## src/rtl/snn_pkg.sv

```systemverilog
// Shared SNN definitions: readout FSM states, default class/counter sizing, class index width.
// Latency: n/a (types and constants only).
// Backpressure: n/a.
package snn_pkg;

  localparam int SNN_NUM_CLASSES = 10;
  localparam int SNN_CNT_W       = 8;
  localparam int CLS_W           = 4;

  typedef enum logic [1:0] {
    ST_IDLE  = 2'd0,
    ST_COUNT = 2'd1,
    ST_SCAN  = 2'd2,
    ST_DONE  = 2'd3
  } state_t;

endpackage

```

## src/rtl/winner_readout_sat_counter.sv

```systemverilog
// Saturating up-counter for one output class.
// Latency: count updates on the edge after inc; clear wins over inc.
// Backpressure: none; holds at all-ones instead of wrapping.
// Ports: clk_i clock, clear synchronous zero, inc count-enable, count current value.
module sat_counter #(
  parameter int CNT_W = 8
) (
  input  logic             clk_i,
  input  logic             clear,
  input  logic             inc,
  output logic [CNT_W-1:0] count
);

  always_ff @(posedge clk_i) begin
    if (clear) begin
      count <= '0;
    end else if (inc && (count != '1)) begin
      count <= count + CNT_W'(1);
    end
  end

endmodule

```

## src/rtl/winner_readout.sv

```systemverilog
// Spike-count winner-take-all readout: counts spikes per class over WINDOW cycles, then scans for the max.
// Latency: start sampled at edge t -> valid_o in cycle t+WINDOW+NUM_CLASSES+1, single-cycle pulse.
// Backpressure: none; start_i ignored while busy_o, abort_i returns to idle at any time.
// Ports: clk_i/rst_i (sync, active-high), spike_i per-class spikes, start_i/abort_i control,
//        busy_o/valid_o status, class_o/count_o/tie_o result, sel_i/sel_count_o counter readback.
// Build option: define WINNER_READOUT_TIE_EN to compile in tie tracking for tie_o.
module winner_readout
  import snn_pkg::*;
#(
  parameter int NUM_CLASSES = SNN_NUM_CLASSES,
  parameter int CNT_W       = SNN_CNT_W,
  parameter int WINDOW      = 64
) (
  input  logic                   clk_i,
  input  logic                   rst_i,
  input  logic [NUM_CLASSES-1:0] spike_i,
  input  logic                   start_i,
  input  logic                   abort_i,
  output logic                   busy_o,
  output logic                   valid_o,
  output logic [CLS_W-1:0]       class_o,
  output logic [CNT_W-1:0]       count_o,
  output logic                   tie_o,
  input  logic [CLS_W-1:0]       sel_i,
  output logic [CNT_W-1:0]       sel_count_o
);

  state_t             state, state_nxt;
  logic [CNT_W-1:0]   cnt [NUM_CLASSES];
  logic [15:0]        win_cnt;
  logic [CLS_W-1:0]   scan_idx;
  logic [CLS_W-1:0]   best_idx, nb_idx;
  logic [CNT_W-1:0]   best_cnt, nb_cnt, cur_cnt;
  logic               start_clr, cnt_clear, cnt_en, win_last, scan_last;

  // Abort must not let a start in the same cycle wipe the counters.
  assign start_clr = (state == ST_IDLE) && start_i && !abort_i;
  assign cnt_clear = rst_i || start_clr;
  assign cnt_en    = (state == ST_COUNT) && !abort_i;
  assign win_last  = (win_cnt == 16'(WINDOW - 1));
  assign scan_last = (scan_idx == CLS_W'(NUM_CLASSES - 1));

  assign busy_o  = (state != ST_IDLE);
  assign valid_o = (state == ST_DONE);

  for (genvar g = 0; g < NUM_CLASSES; g++) begin : g_cnt
    sat_counter #(.CNT_W(CNT_W)) u_cnt (
      .clk_i (clk_i),
      .clear (cnt_clear),
      .inc   (cnt_en && spike_i[g]),
      .count (cnt[g])
    );
  end

  // Explicit compare-mux keeps the index width independent of NUM_CLASSES.
  always_comb begin
    cur_cnt     = '0;
    sel_count_o = '0;
    for (int i = 0; i < NUM_CLASSES; i++) begin
      if (scan_idx == CLS_W'(i)) cur_cnt = cnt[i];
      if (sel_i == CLS_W'(i))    sel_count_o = cnt[i];
    end
  end

  always_comb begin
    state_nxt = state;
    case (state)
      ST_IDLE:  if (start_i)   state_nxt = ST_COUNT;
      ST_COUNT: if (win_last)  state_nxt = ST_SCAN;
      ST_SCAN:  if (scan_last) state_nxt = ST_DONE;
      ST_DONE:                 state_nxt = ST_IDLE;
      default:                 state_nxt = ST_IDLE;
    endcase
    if (abort_i) state_nxt = ST_IDLE;
  end

  // Running best after examining scan_idx; index 0 seeds it, later classes
  // replace only on a strictly greater count so the lowest index keeps a tie.
  always_comb begin
    nb_idx = best_idx;
    nb_cnt = best_cnt;
    if (scan_idx == '0 || cur_cnt > best_cnt) begin
      nb_idx = scan_idx;
      nb_cnt = cur_cnt;
    end
  end

`ifdef WINNER_READOUT_TIE_EN
  logic tie_flag, nb_tie, tie_q;

  always_comb begin
    nb_tie = tie_flag;
    if (scan_idx == '0 || cur_cnt > best_cnt) nb_tie = 1'b0;
    else if (cur_cnt == best_cnt)             nb_tie = 1'b1;
  end

  always_ff @(posedge clk_i) begin
    if (rst_i) begin
      tie_flag <= 1'b0;
      tie_q    <= 1'b0;
    end else if (state == ST_SCAN) begin
      tie_flag <= nb_tie;
      if (scan_last && !abort_i) tie_q <= nb_tie;
    end
  end

  assign tie_o = tie_q;
`else
  assign tie_o = 1'b0;
`endif

  always_ff @(posedge clk_i) begin
    if (rst_i) begin
      state    <= ST_IDLE;
      win_cnt  <= '0;
      scan_idx <= '0;
      best_idx <= '0;
      best_cnt <= '0;
      class_o  <= '0;
      count_o  <= '0;
    end else begin
      state <= state_nxt;
      if (start_clr)               win_cnt <= '0;
      else if (state == ST_COUNT)  win_cnt <= win_cnt + 16'd1;
      if (state == ST_SCAN) begin
        scan_idx <= scan_idx + CLS_W'(1);
        best_idx <= nb_idx;
        best_cnt <= nb_cnt;
        // Results load only on the edge that enters DONE.
        if (scan_last && !abort_i) begin
          class_o <= nb_idx;
          count_o <= nb_cnt;
        end
      end else begin
        scan_idx <= '0;
      end
    end
  end

endmodule

```

## config.mk

```make
export PLATFORM = asap7
export DESIGN_NAME = winner_readout
export DESIGN_NICKNAME = d
export VERILOG_FILES = /design/src/rtl/snn_pkg.sv /design/src/rtl/winner_readout_sat_counter.sv /design/src/rtl/winner_readout.sv
export SDC_FILE = /design/constraint.sdc
export NUM_CORES = 1
export LEC_CHECK = 0
export BUFFER_PORTS_ARGS = -buffer_cell BUFx2_ASAP7_75t_R
export CAP_MARGIN = 5
export CELL_PAD_IN_SITES_DETAIL_PLACEMENT = 1
export CELL_PAD_IN_SITES_GLOBAL_PLACEMENT = 1
export CORE_MARGIN = 2.5
export CORE_UTILIZATION = 50
export CORNER = BC
export CTS_CLUSTER_SIZE = 12
export DETAILED_ROUTE_END_ITERATION = 7
export HOLD_SLACK_MARGIN = 15.0
export PLACE_DENSITY_LB_ADDON = 0.1
export SYNTH_ARGS = -nofsm -noshare
export SYNTH_HDL_FRONTEND = slang
export SYNTH_HIERARCHICAL = 1
export SYNTH_MINIMUM_KEEP_SIZE = 0
export SYNTH_SLANG_ARGS = --single-unit
```

## constraint.sdc

```tcl
# times in ps, capacitances in fF
create_clock -name clk_i -period 710 [get_ports clk_i]
set_input_delay 142 -clock clk_i [delete_from_list [all_inputs] [get_ports clk_i]]
set_output_delay 142 -clock clk_i [all_outputs]
set_load 5 [all_outputs]
```

==> flow_metrics.py, run 1 <==
metrics = {
    "floorplan": {
        "ios": 41,
        "fp.dieH_microns": 20.4,
        "fp.coreArea_sq_um": 232,
        "die-area_sq_um": 416,
        "num_rows": 56,
        "initial_core_util_pct": 51.1,
        "die_width_microns": 20.4,
    },
    "worst_setup_path": {
        "reg2reg_from": "scan_idx[3]",
        "cp_max_fo": 8,
        "cp.arrival_ps": 325,
        "path_cells": "BUFx2 > NOR2x1 > AND3x1 > AO32x1 > AO221x1 > AO221x1 > OR3x1 > BUFx2",
        "required_ps": 568,
        "critical_path_buf_inv_count": 2,
        "reg2reg_to": "best_idx[3]",
        "cp-start-kind": "input pin",
        "r2r_cells": 10,
        "max_stage_delay_ps": 29,
        "cp_slowest_cell": "AND3x1",
        "criticalPathCategory": "in -> out",
        "crit_family": "simple AND/OR/NAND/NOR gates",
        "r2r_setup_slack_ps": 254,
        "end_kind": "primary output",
    },
    "route": {
        "highest_layer": "M7",
        "drc_errors": 0,
        "m3_wirelength_mm": 1.48,
        "avgRoutedWirePerCell_microns": 2.62,
        "drt-initial-drc-count": 338,
        "vias": 9242,
        "dr.pass1.iters": 4,
        "wirelength_m2_mm": 1.16,
        "ant_nets": 0,
        "dr_wl_m4_microns": 210,
        "wirelength_mm": 2.96,
        "via_per_inst": 8.19,
    },
    "sta": {
        "fmax_mhz": 2140,
        "fin_crit_sh_pct": 65.8,
        "final_max_slew_viol_count": 0,
        "setup_viol": 0,
        "slew_headroom_pct": 50.0,
        "rsz0062_at_grt": "false",
        "hold_violations": 0,
        "worst_pin_slew_ps": 160,
        "finalCriticalPeriod_ps": 467,
        "fin_worst_skew_ps": 4.68,
        "finalSetupTns_ps": 0,
    },
    "synth": {
        "netlist_area_sq_um": 118,
        "syn-mean-instance-area_sq_um": 0.121,
        "synthesis.nets": 1000,
        "ys.warnings.count": 42,
        "synth_cells": 982,
        "ys_dominant_reg_cell": "DFFHQNx1",
        "ys_types": 44,
        "async_reset_ff_share_pct": 0,
        "ys_ff_latch": 126,
        "ys_seq_area_share_pct": 31.0,
    },
    "layout": {
        "multi_input_area_sq_um": 71.2,
        "n_antenna_cell": 0,
        "final_nets": 1022,
        "fillCellCount": 1661,
        "final_util_pct": 55.0,
        "areaGrowthSynthToFinish_pct": 7.76,
        "register_area_sq_um": 36.7,
        "drive_gt1_share_pct": 26.9,
    },
    "min_path": {
        "holdPathEnd": "g_cnt[8].u_cnt/count[7]",
        "min_path_cells": 1,
        "hp-start": "g_cnt[8].u_cnt/count[7]",
        "hold_path_class": "reg -> reg",
    },
    "clock_tree": {
        "cts_htree_levels": 4,
        "cts_hold_buf": 0,
        "numCtsBuffers": 17,
        "post_cts_resized": 0,
        "cts_setup_buffers": 0,
        "ctsRootBufferMaster": "BUFx4",
        "clock_latency_ps": 64,
        "cts_tree": "built",
        "clk_pin_slew_ps": 12,
        "cts.sinks": 126,
        "clock_path_buffers": 2,
    },
    "power_and_ir_drop": {
        "power_w": 0.000618,
        "irDropWorstVdd_mv": 1.82,
        "power_density_nw_per_um2": 4850,
        "power.leakage_nw": 85.4,
    },
    "outcome": {
        "status": "finished clean",
    },
    "global_route": {
        "grt_pass1_vias": 8518,
        "track_usage_pct": 8.44,
        "grt_pass1_wl_mm": 4.55,
        "grt_max_degree": 33,
        "grt-ovfl-total": 0,
    },
    "placement": {
        "dp_hpwl_mm": 2.28,
        "place.gp.congestion": 0.628,
        "buffer_ports.inserted": 39,
    },
    "flow_run": {
        "drv_cap": 0,
    },
}
[area by class of cell]
class	count	area share [%]
clock buffers	19	3.33
clock inverters	13	1.77
inverters	150	5.17
multi-input cells	665	55.8
flip-flops and latches	126	28.8
well taps	112	2.56
tie cells	1	0.0343
repair buffers	43	2.50
[layer usage]
| metal | GRT usage [%] | vias up |
|---|---|---|
| M1 | - | 3557 |
| M2 | 18.7 | 5127 |
| M3 | 17.6 | 467 |
| M4 | 1.95 | 87 |
| M5 | 2.56 | 2 |
| M6 | 0 | 2 |
| M7 | 0 | - |
[cells in the mapped netlist (15+ instances only)]
library cell	count	area, sq um
NAND2x1	32	2.80
BUFx2	28	2.04
AOI211x1	22	3.85
OA21x2	19	1.94
INVx1	149	6.52
OAI21x1	21	2.45
AND3x1	88	7.70
OR3x1	48	4.20
OA211x2	42	4.90
AND2x2	73	6.39
OR4x1	39	3.98
AND4x1	22	2.25
AO21x1	47	4.11
AO32x1	17	1.98
DFFHQNx1	126	36.7
AO221x1	20	2.92
AO22x1	15	1.97
NOR2x1	64	5.60
[metrics by stage]
step	setup slack, ps	hold WS, ps	std cells	cell area (sq um)
4_1_cts	243	39.1	1129	128
6_report	243	38.9	1129	128
3_5_place_dp	244	38.9	1097	121
3_3_place_gp	245	38.4	1097	121
5_1_grt	236	40.5	1129	128
2_1_floorplan	259	37.3	982	118
[worst max-delay path by stage]
stage             start  cells past startpoint  slack [ps]                      end
2_1_floorplan   abort_i                      7         259  g_cnt[0].u_cnt/count[2]
6_report       sel_i[3]                      8         243           sel_count_o[0]
4_1_cts        sel_i[3]                      8         243           sel_count_o[0]
3_3_place_gp   sel_i[3]                      8         245           sel_count_o[0]
3_5_place_dp   sel_i[3]                      8         244           sel_count_o[0]
5_1_grt        sel_i[3]                      8         236           sel_count_o[0]
[flip-flops by register name, indices dropped and copies added (netlist names)]
name and flops:
g_cnt.u_cnt/count 80, win_cnt 16, best_cnt 8, count_o 8, best_idx 4, class_o 4, scan_idx 4, state 2
[report_power, final]
part | internal, W | total (W) | switching, W
combinational | 0.00000570 | 0.0000203 | 0.0000145
sequential | 0.000269 | 0.000270 | 0.00000107
clock | 0.000186 | 0.000328 | 0.000142
[kinds of logic (layout without fill, tap and decap cells)]
logic type / Yosys count / after routing / share of synthesized area [%]
AO/OA/AOI/OAI: 250 / 250 / 26.8
adder cells (fa/ha/maj): 1 / 1 / 0.111
flip-flops: 126 / 126 / 31.0
AND/OR/NAND/NOR: 397 / 397 / 30.9
buffers and inverters: 190 / 225 / 8.76
other: 1 / 1 / 0.0370
XOR/XNOR: 17 / 17 / 2.30
[cell usage in the layout, fill, tap and decap left out, drive strengths merged, types with 4 or more instances in the layout]
cell	n
AO221	28
OR4	50
BUF	62
NAND3	4
AOI211	22
NAND2	32
OA21	19
AND4	22
AOI21	14
AND2	75
AOI22	7
CKINVDC	4
AO22	15
DFFHQN	126
AND3	88
OR2	8
INV	159
NOR2	65
AO32	17
OR3	48
AO21	47
OA31	9
XNOR2	14
OA211	42
OAI21	21
[worst reg2reg max path: stages (launching register included)]
cell	delay [ps]
DFFHQNx1	87
INVx1	57
AND3x1	31
AO221x1	28
OR4x1	30
OA31x2	21
OA22x2	18
OR4x2	38
AO32x1	59
NAND2x1	48
OA211x2	30
Power figures use the tool's default switching activity.
==> inputs of run 2 (changes only) <==
--- a/config.mk
+++ b/config.mk
@@ -5,6 +5,7 @@
 export SDC_FILE = /design/constraint.sdc
 export NUM_CORES = 1
 export LEC_CHECK = 0
+export ABC_AREA = 1
 export BUFFER_PORTS_ARGS = -buffer_cell BUFx2_ASAP7_75t_R
 export CAP_MARGIN = 5
 export CELL_PAD_IN_SITES_DETAIL_PLACEMENT = 1
==> constraint.sdc (replaced) <==
# times in ps, capacitances in fF
create_clock -name clk_i -period 445 [get_ports clk_i]
set_input_delay 89 -clock clk_i [delete_from_list [all_inputs] [get_ports clk_i]]
set_output_delay 89 -clock clk_i [all_outputs]
set_load 5 [all_outputs]
==> run 2 against run 1 <==
- utilization increased by 0.60 points
- clock-buffer cell count increased by 12
- via count increased by 12%
- sequential share of layout area decreased by 5.7 points
- sequential power increased by 60%
- first-iteration DRC count decreased by 49%
- flip-flop and latch count unchanged
- largest cell class unchanged
- largest power group unchanged
- highest routed layer is now M5
==> flow_metrics.py, run 2 <==
metrics = {
    "outcome": {
        "status": "finished clean",
    },
    "synth": {
        "synth_top_area_share_pct": 24.9,
        "synth_commonest_cells": "INVx1 (238), NAND2x1 (132), DFFHQNx1 (126), NOR2x1 (120), AOI21x1 (83)",
        "synthesis.nets": 1285,
        "synth_most_common_cell": "INVx1",
        "synth_cells": 1267,
        "synth_top_area_cell": "DFFHQNx1",
        "netlist_area_sq_um": 147,
        "async_reset_ff_share_pct": 0,
        "syn-mean-instance-area_sq_um": 0.116,
        "ys_seq_area_share_pct": 24.9,
        "ys.warnings.count": 42,
        "ys_ff_latch": 126,
        "synthTopCellsByArea": "DFFHQNx1 (25%), NAND2x1 (7.8%), NOR2x1 (7.1%)",
        "ys_dominant_reg_cell": "DFFHQNx1",
        "ys_types": 39,
    },
    "global_route": {
        "grt-ovfl-total": 0,
        "m3_usage_pct": 17.5,
        "busiest_layer": "M2",
        "use_m4_pct": 2.73,
        "use_m2_pct": 19.5,
        "grt_pass1_wl_mm": 5.31,
        "grt_max_degree": 34,
        "track_usage_pct": 8.57,
        "grt_pass1_vias": 10100,
    },
    "sta": {
        "setup_viol": 0,
        "slew_headroom_pct": 58.4,
        "final_max_slew_viol_count": 0,
        "rsz0062_at_grt": "false",
        "fin_worst_skew_ps": 4.39,
        "hold_violations": 0,
        "worst_pin_slew_ps": 133,
        "finalSetupTns_ps": 0,
        "finalCriticalPeriod_ps": 375,
        "fin_crit_sh_pct": 84.3,
        "fmax_mhz": 2670,
    },
    "clock_tree": {
        "cts.sinks": 126,
        "cts_hold_buf": 0,
        "ctsRootBufferMaster": "BUFx4",
        "post_cts_resized": 0,
        "cts_setup_buffers": 0,
        "cts_tree": "built",
        "clk_pin_slew_ps": 12,
        "cts_htree_levels": 4,
        "clock_path_buffers": 2,
        "numCtsBuffers": 17,
        "clock_latency_ps": 64,
    },
    "floorplan": {
        "initial_core_util_pct": 51.4,
        "die_width_microns": 22.2,
        "fp.dieH_microns": 22.2,
        "die-area_sq_um": 491,
        "ios": 41,
        "fp.coreArea_sq_um": 287,
        "num_rows": 62,
    },
    "layout": {
        "regMostFlops": "g_cnt.u_cnt/count",
        "drive_gt1_share_pct": 22.0,
        "n_antenna_cell": 0,
        "final_common_cell": "INVx1",
        "final_util_pct": 55.6,
        "top_regs": "g_cnt.u_cnt/count x80, win_cnt x16",
        "final_cell_mix": "INVx1 (238), NAND2x1 (132), DFFHQNx1 (126)",
        "multi_input_area_sq_um": 96.1,
        "areaGrowthSynthToFinish_pct": 8.10,
        "register_area_sq_um": 36.7,
        "final_nets": 1330,
        "largest_reg_flops": 80,
        "fillCellCount": 2161,
    },
    "worst_setup_path": {
        "cp.arrival_ps": 427,
        "path_common_cell": "NAND2x1",
        "criticalPathCategory": "reg -> reg",
        "cp.depth": 15,
        "max_stage_delay_ps": 68,
        "cp-start-kind": "flip-flop",
        "cp_slowest_cell": "DFFHQNx1",
        "critPathLaunch": "scan_idx[3]",
        "reg2reg_from": "scan_idx[3]",
        "end_kind": "flip-flop",
        "required_ps": 497,
        "crit_family": "simple AND/OR/NAND/NOR gates",
        "cp_max_fo": 17,
        "critical_path_buf_inv_count": 2,
        "path_cells": "INVx5 > NOR2x2 > NAND2x1 > OAI22x1 > NOR2x1 > NAND2x1 > OAI21x1 > NAND3x1 > NOR3x1 > NAND2x1 > AOI21x1 > BUFx3 > NAND2x1 > NAND2x1 > AOI21x1",
        "r2r_cells": 15,
    },
    "power_and_ir_drop": {
        "power_density_nw_per_um2": 7010,
        "irDropWorstVdd_mv": 2.61,
        "power.leakage_nw": 101,
    },
    "placement": {
        "buffer_ports.inserted": 39,
        "place.gp.congestion": 0.593,
        "dp_hpwl_mm": 2.76,
    },
    "route": {
        "ant_nets": 0,
        "drc_errors": 0,
        "drt-initial-drc-count": 171,
        "via_per_inst": 7.12,
        "dr.pass1.iters": 4,
        "avgRoutedWirePerCell_microns": 2.35,
        "wirelength_mm": 3.40,
        "vias": 10300,
    },
    "flow_run": {
        "drv_cap": 0,
    },
    "min_path": {
        "hold_path_class": "reg -> reg",
        "min_path_cells": 1,
        "hp-start": "win_cnt[1]",
    },
}
-- run 2: final cells by class --
cell class	instances	area share [%]
timing repair buffer	53	2.55
multi-input combinational	858	60.3
sequential	126	23.1
clock buffer	31	4.41
tap	124	2.27
tie	1	0.0274
inverter	255	7.31
clock inverter	1	0.0457
-- run 2: worst paths after layout --
| kind | slack [ps] | to |
|---|---|---|
| worst max-delay path | 70 | best_cnt[1] |
| worst min-delay path | 41 | win_cnt[1] |
| worst max register to register | 70 | best_cnt[1] |
| worst min register to register | 41 | win_cnt[1] |
-- run 2: worst reg2reg max path, stage delays in order, from the launching register on --
cell and delay (ps):
DFFHQNx1 68, INVx5 11, NOR2x2 38, NAND2x1 43, OAI22x1 22, NOR2x1 12, NAND2x1 14, OAI21x1 13
NAND3x1 22, NOR3x1 18, NAND2x1 20, AOI21x1 11, BUFx3 31, NAND2x1 19, NAND2x1 12, AOI21x1 11
-- run 2: cells by family after synthesis --
kind of cell    Yosys count  synth area share, %
compound gates          295                 23.0
xor+xnor                 10                 1.09
buf+inv                 282                 9.84
flops                   126                 24.9
other cells               1               0.0297
simple gates            553                 41.1
-- run 2: where the power goes --
part	internal (W)	total (W)	switching (W)
logic	0.0000138	0.0000488	0.0000349
registers	0.000429	0.000431	0.00000188
clock network	0.000447	0.000637	0.000190
total	0.000890	0.00112	0.000226
-- run 2: per-layer routing --
layer | wire (microns) | up-vias
M7 | 0 | -
M6 | 0 | 0
M5 | 60 | 0
M4 | 315 | 56
M3 | 1680 | 394
M2 | 1350 | 5680
M1 | - | 4191
-- run 2: stage by stage --
step | hold WS (ps) | setup slack [ps] | total power (W) | instance area (sq um) | std cells
6_report | 41.3 | 69.9 | 0.00112 | 159 | 1449
3_3_place_gp | 40.9 | 73.8 | 0.000493 | 152 | 1417
3_5_place_dp | 40.8 | 72.9 | 0.000493 | 152 | 1417
2_1_floorplan | 39.5 | 131 | 0.000483 | 147 | 1267
5_1_grt | 43.2 | 51.3 | 0.00114 | 159 | 1449
4_1_cts | 41.5 | 72.6 | 0.00112 | 159 | 1449
==> inputs of run 3 (changes only) <==
==> constraint.sdc (replaced) <==
# times in ps, capacitances in fF
create_clock -name clk_i -period 360 [get_ports clk_i]
set_input_delay 72 -clock clk_i [delete_from_list [all_inputs] [get_ports clk_i]]
set_output_delay 72 -clock clk_i [all_outputs]
set_load 5 [all_outputs]
==> run 3 against run 2 <==
- clock power decreased by 7.7%
- first-iteration DRC count increased by 51%
- clock-buffer cell count decreased by 3
==> flow_metrics.py, run 3 (synthesis results as in run 2) <==
metrics = {
    "min_path": {
        "hold_path_class": "in -> reg",
    },
    "worst_setup_path": {
        "required_ps": 412,
        "end_kind": "flip-flop",
        "r2r_setup_slack_ps": 16,
        "cp-start-kind": "flip-flop",
        "reg2reg_from": "scan_idx[2]",
        "reg2reg_to": "best_cnt[1]",
        "critPathLaunch": "scan_idx[2]",
        "cp.arrival_ps": 396,
        "cp_max_fo": 12,
        "crit_end": "best_cnt[1]",
        "criticalPathCategory": "reg -> reg",
        "r2r_cells": 17,
    },
    "floorplan": {
        "die-area_sq_um": 491,
        "die_width_microns": 22.2,
        "ios": 41,
        "initial_core_util_pct": 51.4,
        "num_rows": 62,
        "fp.dieH_microns": 22.2,
        "fp.coreArea_sq_um": 287,
    },
    "layout": {
        "final_util_pct": 55.2,
        "register_area_sq_um": 36.8,
        "drive_gt1_share_pct": 22.4,
        "n_antenna_cell": 0,
        "final_cell_mix": "INVx1 (238), NAND2x1 (132), DFFHQNx1 (125)",
        "fillCellCount": 2139,
        "multi_input_area_sq_um": 96.1,
        "areaGrowthSynthToFinish_pct": 7.40,
        "top_regs": "g_cnt.u_cnt/count x80, win_cnt x16",
        "largest_reg_flops": 80,
        "regMostFlops": "g_cnt.u_cnt/count",
        "final_nets": 1337,
        "final_common_cell": "INVx1",
    },
    "route": {
        "drt-initial-drc-count": 258,
        "drc_errors": 0,
        "wirelength_m2_mm": 1.39,
        "wirelength_mm": 3.42,
        "via_per_inst": 7.15,
        "dr_wl_m4_microns": 304,
        "vias": 10400,
        "m3_wirelength_mm": 1.66,
        "avgRoutedWirePerCell_microns": 2.35,
        "dr.pass1.iters": 4,
        "ant_nets": 0,
    },
    "power_and_ir_drop": {
        "irDropWorstVdd_mv": 2.87,
        "power_density_nw_per_um2": 7480,
        "power_w": 0.00118,
        "power.leakage_nw": 100,
    },
    "sta": {
        "hold_violations": 0,
        "rsz0062_at_grt": "false",
        "fin_crit_sh_pct": 95.5,
        "whs_ps": 28.3,
        "finalSetupTns_ps": 0,
        "fmax_mhz": 2910,
        "slew_headroom_pct": 69.3,
        "fin_worst_skew_ps": 5.22,
        "final_max_slew_viol_count": 0,
        "finalCriticalPeriod_ps": 344,
        "worst_pin_slew_ps": 98.3,
        "setup_viol": 0,
    },
    "clock_tree": {
        "clock_latency_ps": 65,
        "clk_pin_slew_ps": 11,
        "cts_htree_levels": 4,
        "clock_path_buffers": 2,
        "cts_setup_buffers": 0,
        "ctsRootBufferMaster": "BUFx4",
        "cts.sinks": 126,
        "cts_tree": "built",
        "numCtsBuffers": 17,
    },
    "global_route": {
        "use_m2_pct": 20.0,
        "grt_pass1_wl_mm": 5.30,
        "grt-ovfl-total": 0,
        "use_m4_pct": 2.71,
        "grt_pass1_vias": 10100,
        "m3_usage_pct": 17.4,
        "track_usage_pct": 8.62,
        "busiest_layer": "M2",
        "grt_max_degree": 28,
    },
    "outcome": {
        "status": "finished clean",
    },
    "flow_run": {
        "drv_cap": 0,
    },
    "placement": {
        "buffer_ports.inserted": 39,
        "place.gp.congestion": 0.601,
        "dp_hpwl_mm": 2.79,
    },
}
run 3: cell types whose count changed in the layout (fill, tap and decap cells not counted):
cell	before	now
BUFx3	14	15
INVx3	13	15
BUFx2	40	42
BUFx24	5	0
BUFx12	4	3
DFFHQNx1	126	125
BUFx4f	4	5
BUFx6f	0	6
DFFHQNx2	0	1
run 3: what timing repair did:
item	in CTS	in global routing
hold endpoints to repair	0	0
endpoints found under the setup margin	0	2
hold buffers	0	0
resized for setup	0	1
run 3: metrics by stage:
step / cell area [sq um] / setup WS (ps) / std cells
2_1_floorplan: 147 / 59.5 / 1267
3_3_place_gp: 153 / 18.3 / 1424
3_5_place_dp: 153 / 18.1 / 1424
4_1_cts: 158 / 18.0 / 1455
5_1_grt: 158 / 1.15 / 1455
6_report: 158 / 16.1 / 1455
run 3: cell type report:
type	count	share of cell area [%]
Multi-Input combinational cell	858	60.7
Sequential cell	126	23.2
Inverter	255	7.36
Timing Repair Buffer	60	3.18
Clock buffer	28	3.08
Tap cell	124	2.28
Clock inverter	3	0.138
Tie cell	1	0.0276
run 3: worst min-delay path by stage:
stage	start	endpoint	slack (ps)	cells after the start
after global routing	abort_i	state[0]	25	3
after detailed placement	win_cnt[1]	win_cnt[1]	41	1
after floorplan	win_cnt[1]	win_cnt[1]	40	1
final	abort_i	state[0]	28	3
after global placement	win_cnt[1]	win_cnt[1]	41	1
after CTS	abort_i	state[0]	26	3
run 3: power by group:
part           internal (W)  switching (W)  leakage [nW]
Sequential         0.000531     0.00000229          20.8
Combinational     0.0000179      0.0000439          75.0
Clock              0.000367       0.000222          4.60
Total              0.000916       0.000268           100
run 3: critical path, cell delays in order (launching register included):
cell and delay, ps:
DFFHQNx1 58, BUFx3 22, AND2x2 31, NAND2x2 17, INVx2 11, NAND2x1 12, NAND3x2 22, INVx2 10
AOI21x1 15, NOR2x1 16, NAND3x1 15, NOR2x1 10, NAND2x1 14, AOI21x1 12, BUFx6f 22, NAND2x1 13
NAND2x1 12, AOI21x1 10
run 3: per-layer routing:
metal  part of all wire (%)  vias to the layer above
M7                        0                        -
M6                        0                        0
M5                      1.6                        0
M4                      8.9                       53
M3                       49                      423
M2                       41                     5726
M1                        -                     4204
